===== config.mk =====
export PLATFORM = asap7
export DESIGN_NAME = module_digit_scan
export DESIGN_NICKNAME = d
export VERILOG_FILES = /design/src/rtl/module_digit_scan.sv
export SDC_FILE = /design/constraint.sdc
export NUM_CORES = 1
export LEC_CHECK = 0
export BUFFER_PORTS_ARGS = -buffer_cell BUFx2_ASAP7_75t_R
export CORE_ASPECT_RATIO = 1.75
export CORE_MARGIN = 1
export CORE_UTILIZATION = 35
export CORNER = BC
export CTS_BUF_LIST = BUFx16f_ASAP7_75t_R
export CTS_CLUSTER_SIZE = 25
export DETAILED_ROUTE_END_ITERATION = 16
export PLACE_DENSITY = 0.62
export SLEW_MARGIN = 20
export SYNTH_ARGS = -nofsm -noshare
export SYNTH_HDL_FRONTEND = slang
export SYNTH_SLANG_ARGS = --single-unit

===== constraint.sdc =====
# times in ps, capacitances in fF
create_clock -name clk -period 627 [get_ports clk]
set_input_delay 31.35 -clock clk [delete_from_list [all_inputs] [get_ports clk]]
set_output_delay 31.35 -clock clk [all_outputs]
set_load 2 [all_outputs]

===== src/rtl/module_digit_scan.sv =====
// module_digit_scan
//
// Digit-scan clock generator for the multiplexed 7-segment display.
// The system clock is divided into one scan slot per digit. A one-hot
// enable walks across N_DIGITS digit transistors, and the first
// DEAD_CYCLES clocks of every slot are blanked so that the outgoing and
// incoming digits never overlap, which suppresses ghosting. The slot
// length can be reloaded at runtime. A reload is staged in a shadow
// register and takes over at a slot boundary, so a slot is never cut
// short or stretched.
//
// Ports:
//   clk        system clock, rising edge active
//   rst        synchronous active-high reset
//   en         count enable; low freezes the scan
//   div_load   one-cycle request to stage div_val as the next period
//   div_val    requested slot length in clocks (clamped to PMIN)
//   clk_out    square wave that toggles at every slot wrap
//   tick       one-cycle strobe on each digit advance
//   digit_sel  index of the current digit
//   dig_en     digit transistor drives, polarity set by ACTIVE_LOW
//   blank      high while every digit is forced off
module module_digit_scan #(
  parameter int CLK_FREQ    = 27_000_000,
  parameter int SCAN_FREQ   = 1_000,
  parameter int N_DIGITS    = 4,
  parameter int DEAD_CYCLES = 270,
  parameter bit ACTIVE_LOW  = 1'b1,
  parameter int DEF_PERIOD  = CLK_FREQ / (2 * SCAN_FREQ)
) (
  input  logic                        clk,
  input  logic                        rst,
  input  logic                        en,
  input  logic                        div_load,
  input  logic [24:0]                 div_val,
  output logic                        clk_out,
  output logic                        tick,
  output logic [$clog2(N_DIGITS)-1:0] digit_sel,
  output logic [N_DIGITS-1:0]         dig_en,
  output logic                        blank
);

  localparam int          SEL_W   = $clog2(N_DIGITS);
  localparam int          PMIN    = DEAD_CYCLES + 2;
  localparam logic [24:0] PMIN_V  = 25'(PMIN);
  localparam logic [24:0] DEF_V   = 25'(DEF_PERIOD);
  localparam logic [24:0] DEAD_V  = 25'(DEAD_CYCLES);
  localparam logic [SEL_W-1:0] LAST_DIGIT = SEL_W'(N_DIGITS - 1);

  // A reset period shorter than the blanking window plus two lit cycles
  // would leave no visible time per digit, so refuse to elaborate.
  if (DEF_PERIOD < PMIN) begin : g_bad_period
    $error("module_digit_scan: DEF_PERIOD must be at least DEAD_CYCLES+2");
  end
  if (N_DIGITS < 2) begin : g_bad_digits
    $error("module_digit_scan: N_DIGITS must be at least 2");
  end

  logic [24:0] count;
  logic [24:0] period;
  logic [24:0] shadow;
  logic        pend;
  logic        wrap;
  logic [24:0] load_val;

  // The slot ends on the last count of the active period.
  assign wrap = (count == period - 25'd1);

  // Requested periods below the minimum are raised to PMIN so that
  // every slot keeps at least two lit cycles after the blanking window.
  assign load_val = (div_val < PMIN_V) ? PMIN_V : div_val;

  // Main scan state. At a wrap a pending shadow value becomes the active
  // period for the slot just started. The load capture is written last
  // so that a request arriving on the wrap edge itself stays pending and
  // is applied one wrap later instead of being lost. Loads are captured
  // even while the scan is frozen.
  always_ff @(posedge clk) begin
    if (rst) begin
      count     <= '0;
      period    <= DEF_V;
      shadow    <= DEF_V;
      pend      <= 1'b0;
      digit_sel <= '0;
      clk_out   <= 1'b0;
      tick      <= 1'b0;
    end else begin
      if (en) begin
        if (wrap) begin
          count     <= '0;
          clk_out   <= ~clk_out;
          tick      <= 1'b1;
          digit_sel <= (digit_sel == LAST_DIGIT) ? '0 : digit_sel + 1'b1;
          if (pend) begin
            period <= shadow;
            pend   <= 1'b0;
          end
        end else begin
          count <= count + 25'd1;
          tick  <= 1'b0;
        end
      end else begin
        tick <= 1'b0;
      end
      if (div_load) begin
        shadow <= load_val;
        pend   <= 1'b1;
      end
    end
  end

  // Blanking covers the first DEAD_CYCLES counts of every slot.
  assign blank = (count < DEAD_V);

  // Only the selected digit may be lit, and only outside the blanking
  // window. Everything here decodes from registers alone.
  always_comb begin
    dig_en = ACTIVE_LOW ? '1 : '0;
    for (int i = 0; i < N_DIGITS; i++) begin
      if (!blank && (digit_sel == SEL_W'(i))) begin
        dig_en[i] = ~ACTIVE_LOW;
      end
    end
  end

endmodule

==> run summary, run 1 <==
# diodes -> 0
worst-case clock skew -> 4.99 ps
Ys Warns -> 1
Final Cell Area -> 76.7 µm²
drt wl/cell -> 1.96 µm
critical path endpoint category -> register
fin cells -> 669
Clk Latency, worst-skew pair -> 40 ps
Syn Area/Cell -> 0.134 µm²
outcome -> completed
WL final -> 1310 µm
Synth cell types -> 38
gr usage total -> 6.19%
Crit Path Class -> reg -> reg
Max Slew Vio Count -> 0
Worst Path Required -> 661 ps
WHS Path Cells -> 2
Max Freq -> 2660 MHz
internal power -> 0.361 mW
postcts setup bufs -> 0
port bufs -> 37
vias in the first global route -> 4,394
GR Overflow Total -> 0
CTS tree -> done
Placement Cell Area -> 72.7 µm²
reg2reg path depth -> 7
Hold WS -> 6.25 ps
RSZ-0062 raised after global routing -> false
P_sw -> 0.111 mW
row count -> 68
HPWL Detailed -> 1020 µm
total power -> 0.472 mW
Top FF cell, synth -> DFFHQNx1
pre-CTS worst setup slack -> 252 ps
share of layout cells above drive strength 1 -> 35.5%
Vias -> 4,587
cts bufs inserted -> 9
final setup violation count -> 0
Final WS setup -> 250 ps
crit-path max FO -> 27
Placed Cells -> 653
FF+latch count, synth -> 80
fraction of registers with async set/reset -> 0%
mapped cell area -> 68.9 µm²
Antenna Violating Nets Remaining -> 0
Comb power frac -> 5.0%
worst hold path type -> in -> reg
fin crit share -> 60.1%
Worst-Margin Slew -> 232 ps
Max clock buf depth -> 2
utilization after layout -> 39.7%
vias per inst -> 6.86
PD cells -> 6160 mW/mm²
Seq/Total Area, Yosys -> 33.8%
# nets final -> 557
Post-Syn Nets -> 544
VDD IR max -> 0.00209 V
I/O pins -> 38
hold buffer count at CTS -> 0
Resize count post-CTS -> 0
GP Congestion -> 0.555
Leak -> 48.6 nW
post-synthesis cell count -> 515
Tmin final -> 377 ps
Flop pwr share -> 42.9%
setup_tns -> 0 ps
first-pass GRT wire length -> 2080 µm
Worst Path Arrival -> 411 ps
initial core utilization -> 35.7%
DRC Markers -> 0
TritonRoute pass-1 iters -> 4
clk sinks -> 80
Chip Height -> 20.6 µm
CORE AREA -> 193 µm²
die area -> 259 µm²
Sw Ratio -> 23.5%
CTS H-tree depth -> 3
Clock Power Share -> 52.1%
Area growth, synth to finish -> 11.2%
die width -> 12.6 µm
Reg clk slew, reported paths -> 11 ps
CTS root buf -> BUFx16f
startpoint types -> register
largest net degree at the start of global routing -> 42
First DRT Iteration DRCs -> 100
Max-Cap Viols -> 0
max_slew headroom -> 27.5%
Final Hold Viols -> 0
power by group through the flow:
stage          Combinational [mW]  Sequential (mW)  Clock [mW]
2_1_floorplan              0.0197            0.206           0
3_3_place_gp               0.0237            0.208           0
3_5_place_dp               0.0238            0.208           0
4_1_cts                    0.0239            0.203       0.247
5_1_grt                    0.0250            0.202       0.253
6_report                   0.0238            0.202       0.246
final timing paths:
check             slack, ps                      to              startpoint
setup reg to reg        250   count[7]$_SDFFE_PP0P_  period[2]$_SDFFE_PP1P_
hold / removal            6  shadow[2]$_SDFFE_PP1P_              div_val[2]
setup / recovery        250   count[7]$_SDFFE_PP0P_  period[2]$_SDFFE_PP1P_
hold reg to reg          43  shadow[8]$_SDFFE_PP0P_  shadow[8]$_SDFFE_PP0P_
layout make-up:
type	count	area [µm²]
timing repair buffer	38	2.78
tap	136	3.97
multi-input combinational	335	39.8
clock buffer	10	3.21
fill	903	117
inverter	64	2.80
clock inverter	6	0.787
sequential	80	23.3
kinds of logic after synthesis:
group | synth area share, %
DFF | 33.8
and+or+nand+nor | 29.5
buffers and inverters | 8.46
adders and majority gates | 0.190
AOI/OAI and AO/OA | 17.1
xor gates and xnor gates | 11.0
worst max-delay path, cell delays in order, from the launching register on:
cell	delay, ps
DFFHQNx1	52
AND5x2	46
AND4x2	35
XOR2x2	21
OR4x1	26
OR5x1	81
OA31x2	54
OA211x2	44
synthesized netlist by cell type, types with 5 or more instances:
library cell | count | area share (%)
AND3x1 | 29 | 3.7
OR2x2 | 11 | 1.4
DFFHQNx1 | 80 | 34
AO21x1 | 16 | 2.0
OR4x1 | 12 | 1.8
OR5x1 | 32 | 5.4
NOR2x1 | 5 | 0.63
AND2x2 | 15 | 1.9
OA211x2 | 34 | 5.8
OA21x2 | 5 | 0.74
AND4x2 | 8 | 1.4
XOR2x2 | 18 | 4.2
INVx1 | 64 | 4.1
OR3x1 | 20 | 2.5
BUFx2 | 26 | 2.7
NAND2x1 | 32 | 4.1
AND5x1 | 10 | 1.7
AO31x2 | 9 | 3.0
XNOR2x2 | 26 | 6.0
OAI21x1 | 7 | 1.2
BUFx3 | 5 | 0.63
AND4x1 | 13 | 1.9
layout by cell type (no fill, tap or decap), drive strengths merged, types with 16 or more instances in the layout:
cell and instances:
AO21 16, AND4 21, INV 69, OR3 20, OR5 32, DFFHQN 80
BUF 48, XNOR2 28, NAND2 32, XOR2 19, OA211 34, AND3 29
flip-flops by register name, summed over array words and instances, names as in the netlist:
name       cells
shadow        25
clk_out        1
pend           1
count         25
tick           1
period        25
digit_sel      2
layer usage:
layer,vias to the layer above,part of all wire (%),track usage [%],wire (µm)
M2,2518,34,10.6,443
M4,36,4.1,1.41,54
M6,0,0,0,0
M3,151,58,14.9,766
M5,0,3.6,2.65,47
M1,1882,-,-,-
M7,-,0,0,0
Power figures use the tool's default switching activity.
==> run 2: changes to the inputs <==
--- a/config.mk
+++ b/config.mk
@@ -13,7 +13,7 @@
 export CTS_BUF_LIST = BUFx16f_ASAP7_75t_R
 export CTS_CLUSTER_SIZE = 25
 export DETAILED_ROUTE_END_ITERATION = 16
-export PLACE_DENSITY = 0.62
+export PLACE_DENSITY = 0.64
 export SLEW_MARGIN = 20
 export SYNTH_ARGS = -nofsm -noshare
 export SYNTH_HDL_FRONTEND = slang
==> constraint.sdc (replaced) <==
# times in ps, capacitances in fF
create_clock -name clk -period 325 [get_ports clk]
set_input_delay 16.25 -clock clk [delete_from_list [all_inputs] [get_ports clk]]
set_output_delay 16.25 -clock clk [all_outputs]
set_load 2 [all_outputs]
==> run summary, run 2 (synthesis results as in run 1) <==
WL M4 -> 55 µm
initial core utilization -> 35.7%
share of layout cells above drive strength 1 -> 40.5%
fin cells -> 716
RSZ-0062 raised after global routing -> false
Final Hold Viols -> 0
final setup violation count -> 0
PD cells -> 11,700 mW/mm²
CTS tree -> done
First DRT Iteration DRCs -> 76
Placed Cells -> 680
CTS H-tree depth -> 3
Area growth, synth to finish -> 17.2%
critical path endpoint category -> register
Clk Latency, worst-skew pair -> 40 ps
Tmin final -> 305 ps
I/O pins -> 38
Antenna Violating Nets Remaining -> 0
# nets final -> 604
Worst-Margin Slew -> 77.8 ps
FILL cells -> 911
die width -> 12.6 µm
crit-path max FO -> 19
HPWL Detailed -> 1080 µm
clk sinks -> 80
setup_tns -> 0 ps
WL final -> 1380 µm
Max Slew Vio Count -> 0
largest net degree at the start of global routing -> 34
cts bufs inserted -> 9
startpoint types -> register
M3 WL -> 811 µm
vias in the first global route -> 4,744
fin crit share -> 93.7%
Vias -> 4,793
gr usage total -> 6.62%
Max-Cap Viols -> 0
# diodes -> 0
Reg clk slew, reported paths -> 10 ps
most common cell after layout, fill and taps aside -> DFFHQNx1
row count -> 68
worst-case clock skew -> 4.82 ps
die area -> 259 µm²
port bufs -> 37
worst hold path type -> in -> reg
most frequent cells in the layout -> DFFHQNx1 (80), INVx1 (65), BUFx2 (57)
CORE AREA -> 193 µm²
GP Congestion -> 0.545
Worst Path Required -> 352 ps
drt wl/cell -> 1.93 µm
Max Freq -> 3280 MHz
TritonRoute pass-1 iters -> 4
top flop regs -> count: 25 flops, period: 25 flops, shadow: 25 flops
Chip Height -> 20.6 µm
CTS root buf -> BUFx16f
Max clock buf depth -> 2
Crit Path Class -> reg -> reg
first-pass GRT wire length -> 2230 µm
max_slew headroom -> 75.7%
vias per inst -> 6.69
outcome -> completed
VDD IR max -> 0.00388 V
M2 Routed Length -> 454 µm
Leak -> 53.3 nW
Worst Path Arrival -> 331 ps
GR Overflow Total -> 0
DRC Markers -> 0
run 2: path summary, 6_finish.rpt:
| check | slack [ps] | to | start | cells after the start |
|---|---|---|---|---|
| worst max-delay path | 20 | count[3]$_SDFFE_PP0P_ | period[4]$_SDFFE_PP1P_ | 8 |
| worst min-delay path | 3 | shadow[0]$_SDFFE_PP0P_ | div_val[0] | 3 |
| worst max register to register | 20 | count[3]$_SDFFE_PP0P_ | period[4]$_SDFFE_PP1P_ | 8 |
| worst min register to register | 43 | shadow[8]$_SDFFE_PP0P_ | shadow[8]$_SDFFE_PP0P_ | 1 |
run 2: layout make-up:
class	instances	area [µm²]	share of cell area [%]
Inverter	64	2.80	3.47
Tap cell	136	3.97	4.91
Clock buffer	11	3.53	4.37
Timing Repair Buffer	85	6.66	8.25
Multi-Input combinational cell	335	39.8	49.3
Clock inverter	5	0.714	0.884
Sequential cell	80	23.3	28.9
run 2: layer usage:
| layer | track usage, % | vias up | part of all wire (%) |
|---|---|---|---|
| M1 | - | 1976 | - |
| M2 | 11.4 | 2613 | 33 |
| M3 | 15.9 | 167 | 59 |
| M4 | 1.35 | 37 | 4.0 |
| M5 | 3.06 | 0 | 4.2 |
| M6 | 0 | 0 | 0 |
| M7 | 0 | - | 0 |
run 2: repair_timing:
action / 4_1_cts / 5_1_grt
hold buffers: 19 / 1
setup endpoints to repair: 0 / 0
hold endpoints to repair: 19 / 1
gates resized for setup: 0 / 0
setup buffers: 0 / 0
run 2: stage by stage:
| stage | cell area, µm² | worst slack [ps] | power (mW) | util (%) | hold WS (ps) |
|---|---|---|---|---|---|
| CTS | 80.7 | 23.5 | 0.946 | 41.7 | 0.277 |
| detailed placement | 75.1 | 21.0 | 0.447 | 38.8 | 33.5 |
| global placement | 75.1 | 21.9 | 0.447 | 38.8 | 33.4 |
| finish | 80.8 | 20.5 | 0.943 | 41.8 | 3.30 |
| global route | 80.8 | 12.6 | 0.962 | 41.8 | 1.18 |
| floorplan | 68.9 | 19.5 | 0.436 | - | 19.0 |
run 2: critical path: stages (launching register included):
cell	delay, ps
DFFHQNx1	48
AND5x2	39
AND5x2	36
AND4x2	33
XOR2x1	18
OR5x1	25
OA31x2	42
BUFx3	25
AND3x1	19
run 2: power breakdown:
group / total [mW] / internal [mW] / leakage [nW] / switching (mW)
logic: 0.0538 / 0.0268 / 36.8 / 0.0270
registers: 0.389 / 0.382 / 12.5 / 0.00650
clock network: 0.500 / 0.318 / 3.99 / 0.182
total: 0.943 / 0.727 / 53.3 / 0.215
==> run 3: changes to the inputs <==
--- a/config.mk
+++ b/config.mk
@@ -6,6 +6,7 @@
 export NUM_CORES = 1
 export LEC_CHECK = 0
 export BUFFER_PORTS_ARGS = -buffer_cell BUFx2_ASAP7_75t_R
+export CAP_MARGIN = 20
 export CORE_ASPECT_RATIO = 1.75
 export CORE_MARGIN = 1
 export CORE_UTILIZATION = 35
@@ -14,6 +15,8 @@
 export CTS_CLUSTER_SIZE = 25
 export DETAILED_ROUTE_END_ITERATION = 16
 export PLACE_DENSITY = 0.64
+export RECOVER_POWER = 50
+export REMOVE_ABC_BUFFERS = 1
 export SLEW_MARGIN = 20
 export SYNTH_ARGS = -nofsm -noshare
 export SYNTH_HDL_FRONTEND = slang
==> run summary, run 3 (synthesis results as in run 1) <==
outcome -> completed
Reg clk slew, reported paths -> 10 ps
die width -> 12.6 µm
Final Hold Viols -> 0
Clk Latency, worst-skew pair -> 39 ps
Flop pwr share -> 42.4%
Placement Cell Area -> 74.8 µm²
internal power -> 0.702 mW
Tmin final -> 310 ps
Chip Height -> 20.6 µm
row count -> 68
CTS H-tree depth -> 3
# nets final -> 599
P_sw -> 0.214 mW
PD cells -> 11,500 mW/mm²
utilization after layout -> 41.4%
drt wl/cell -> 1.93 µm
WL final -> 1370 µm
Max Freq -> 3230 MHz
share of layout cells above drive strength 1 -> 40.0%
vias per inst -> 6.81
die area -> 259 µm²
I/O pins -> 38
Resize count post-CTS -> 0
final setup violation count -> 0
Area growth, synth to finish -> 16.0%
Hold WS -> 3.85 ps
worst-case clock skew -> 3.95 ps
Antenna Violating Nets Remaining -> 0
Max Slew Vio Count -> 0
Comb power frac -> 6.0%
DRC Markers -> 0
Worst Path Required -> 358 ps
Max clock buf depth -> 2
crit-path max FO -> 26
top flop regs -> count: 25 flops, period: 25 flops, shadow: 25 flops
VDD IR max -> 0.00394 V
port bufs -> 37
gr usage total -> 6.58%
Worst Path Arrival -> 343 ps
max_slew headroom -> 54.3%
First DRT Iteration DRCs -> 116
GR Overflow Total -> 0
clk sinks -> 80
Leak -> 52.4 nW
CTS tree -> done
Sw Ratio -> 23.4%
RSZ-0062 raised after global routing -> false
Crit Path Class -> reg -> reg
most common cell after layout, fill and taps aside -> DFFHQNx1
worst hold path type -> in -> reg
critical path endpoint category -> register
Max-Cap Viols -> 0
TritonRoute pass-1 iters -> 3
Vias -> 4,839
initial core utilization -> 35.7%
cts bufs inserted -> 9
Final Cell Area -> 80.0 µm²
# diodes -> 0
Worst-Margin Slew -> 146 ps
Clock Power Share -> 51.7%
Register Area -> 23.3 µm²
most frequent cells in the layout -> DFFHQNx1 (80), INVx1 (64), BUFx2 (60)
CORE AREA -> 193 µm²
Multi-input gate area -> 39.6 µm²
startpoint types -> register
first-pass GRT wire length -> 2220 µm
FILL cells -> 919
largest net degree at the start of global routing -> 39
vias in the first global route -> 4,673
HPWL Detailed -> 1070 µm
CTS root buf -> BUFx16f
fin crit share -> 95.2%
GP Congestion -> 0.557
## run 3: cell types whose count changed in the layout (fill, tap and decap cells not counted), moves of 2 or more
cell | previous run | this run
BUFx3 | 27 | 18
INVx6 | 3 | 1
BUFx2 | 57 | 60
INVx5 | 0 | 3
## run 3: layer usage
metal / up-vias / track usage (%) / routed length [µm] / part of all wire, %
M5: 0 / 2.45 / 39 / 2.8
M6: 0 / 0 / 0 / 0
M7: - / 0 / 0 / 0
M1: 1964 / - / - / -
M4: 38 / 1.41 / 69 / 5.0
M3: 228 / 16.1 / 810 / 59
M2: 2609 / 11.4 / 453 / 33
## run 3: timing repair
item	CTS	global route
hold buffers	19	0
setup buffers	0	0
hold endpoints to repair	19	0
## run 3: power groups by stage
stage               registers, mW  clock network (mW)  logic, mW
detailed placement          0.398                   0     0.0499
finish                      0.388               0.473     0.0546
floorplan                   0.400                   0     0.0312
global route                0.388               0.489     0.0578
global placement            0.398                   0     0.0494
CTS                         0.389               0.476     0.0551
## run 3: path summary, 6_finish.rpt
kind	start	depth (start not counted)	slack [ps]	to
worst min-delay path	div_val[4]	4	4	shadow[4]$_SDFFE_PP1P_
worst min register to register	shadow[8]$_SDFFE_PP0P_	1	42	shadow[8]$_SDFFE_PP0P_
worst max-delay path	period[4]$_SDFFE_PP1P_	8	15	period[6]$_SDFFE_PP0P_
worst max register to register	period[4]$_SDFFE_PP1P_	8	15	period[6]$_SDFFE_PP0P_
## run 3: metrics by stage
stage / power, mW / setup TNS, ps / cells / worst slack [ps]
floorplan: 0.431 / -145 / 479 / -19.9
global placement: 0.447 / 0 / 676 / 20.1
detailed placement: 0.448 / 0 / 676 / 20.8
CTS: 0.920 / 0 / 711 / 24.2
global route: 0.935 / 0 / 711 / 9.42
finish: 0.916 / 0 / 711 / 15.4
## run 3: worst max-delay path, cell delays in order (launching register included)
cell      delay, ps
DFFHQNx1         48
AND5x2           39
AND5x1           43
AND4x2           34
XOR2x1           10
OR5x1            40
BUFx6f           22
OR5x1            34
OA211x2          26
## run 3: final cells by class
cell class,instances,area share [%]
repair buffers,80,7.80
well taps,136,4.96
multi-input cells,335,49.5
clock inverters,6,1.00
flip-flops and latches,80,29.2
inverters,64,3.50
clock buffers,10,4.01
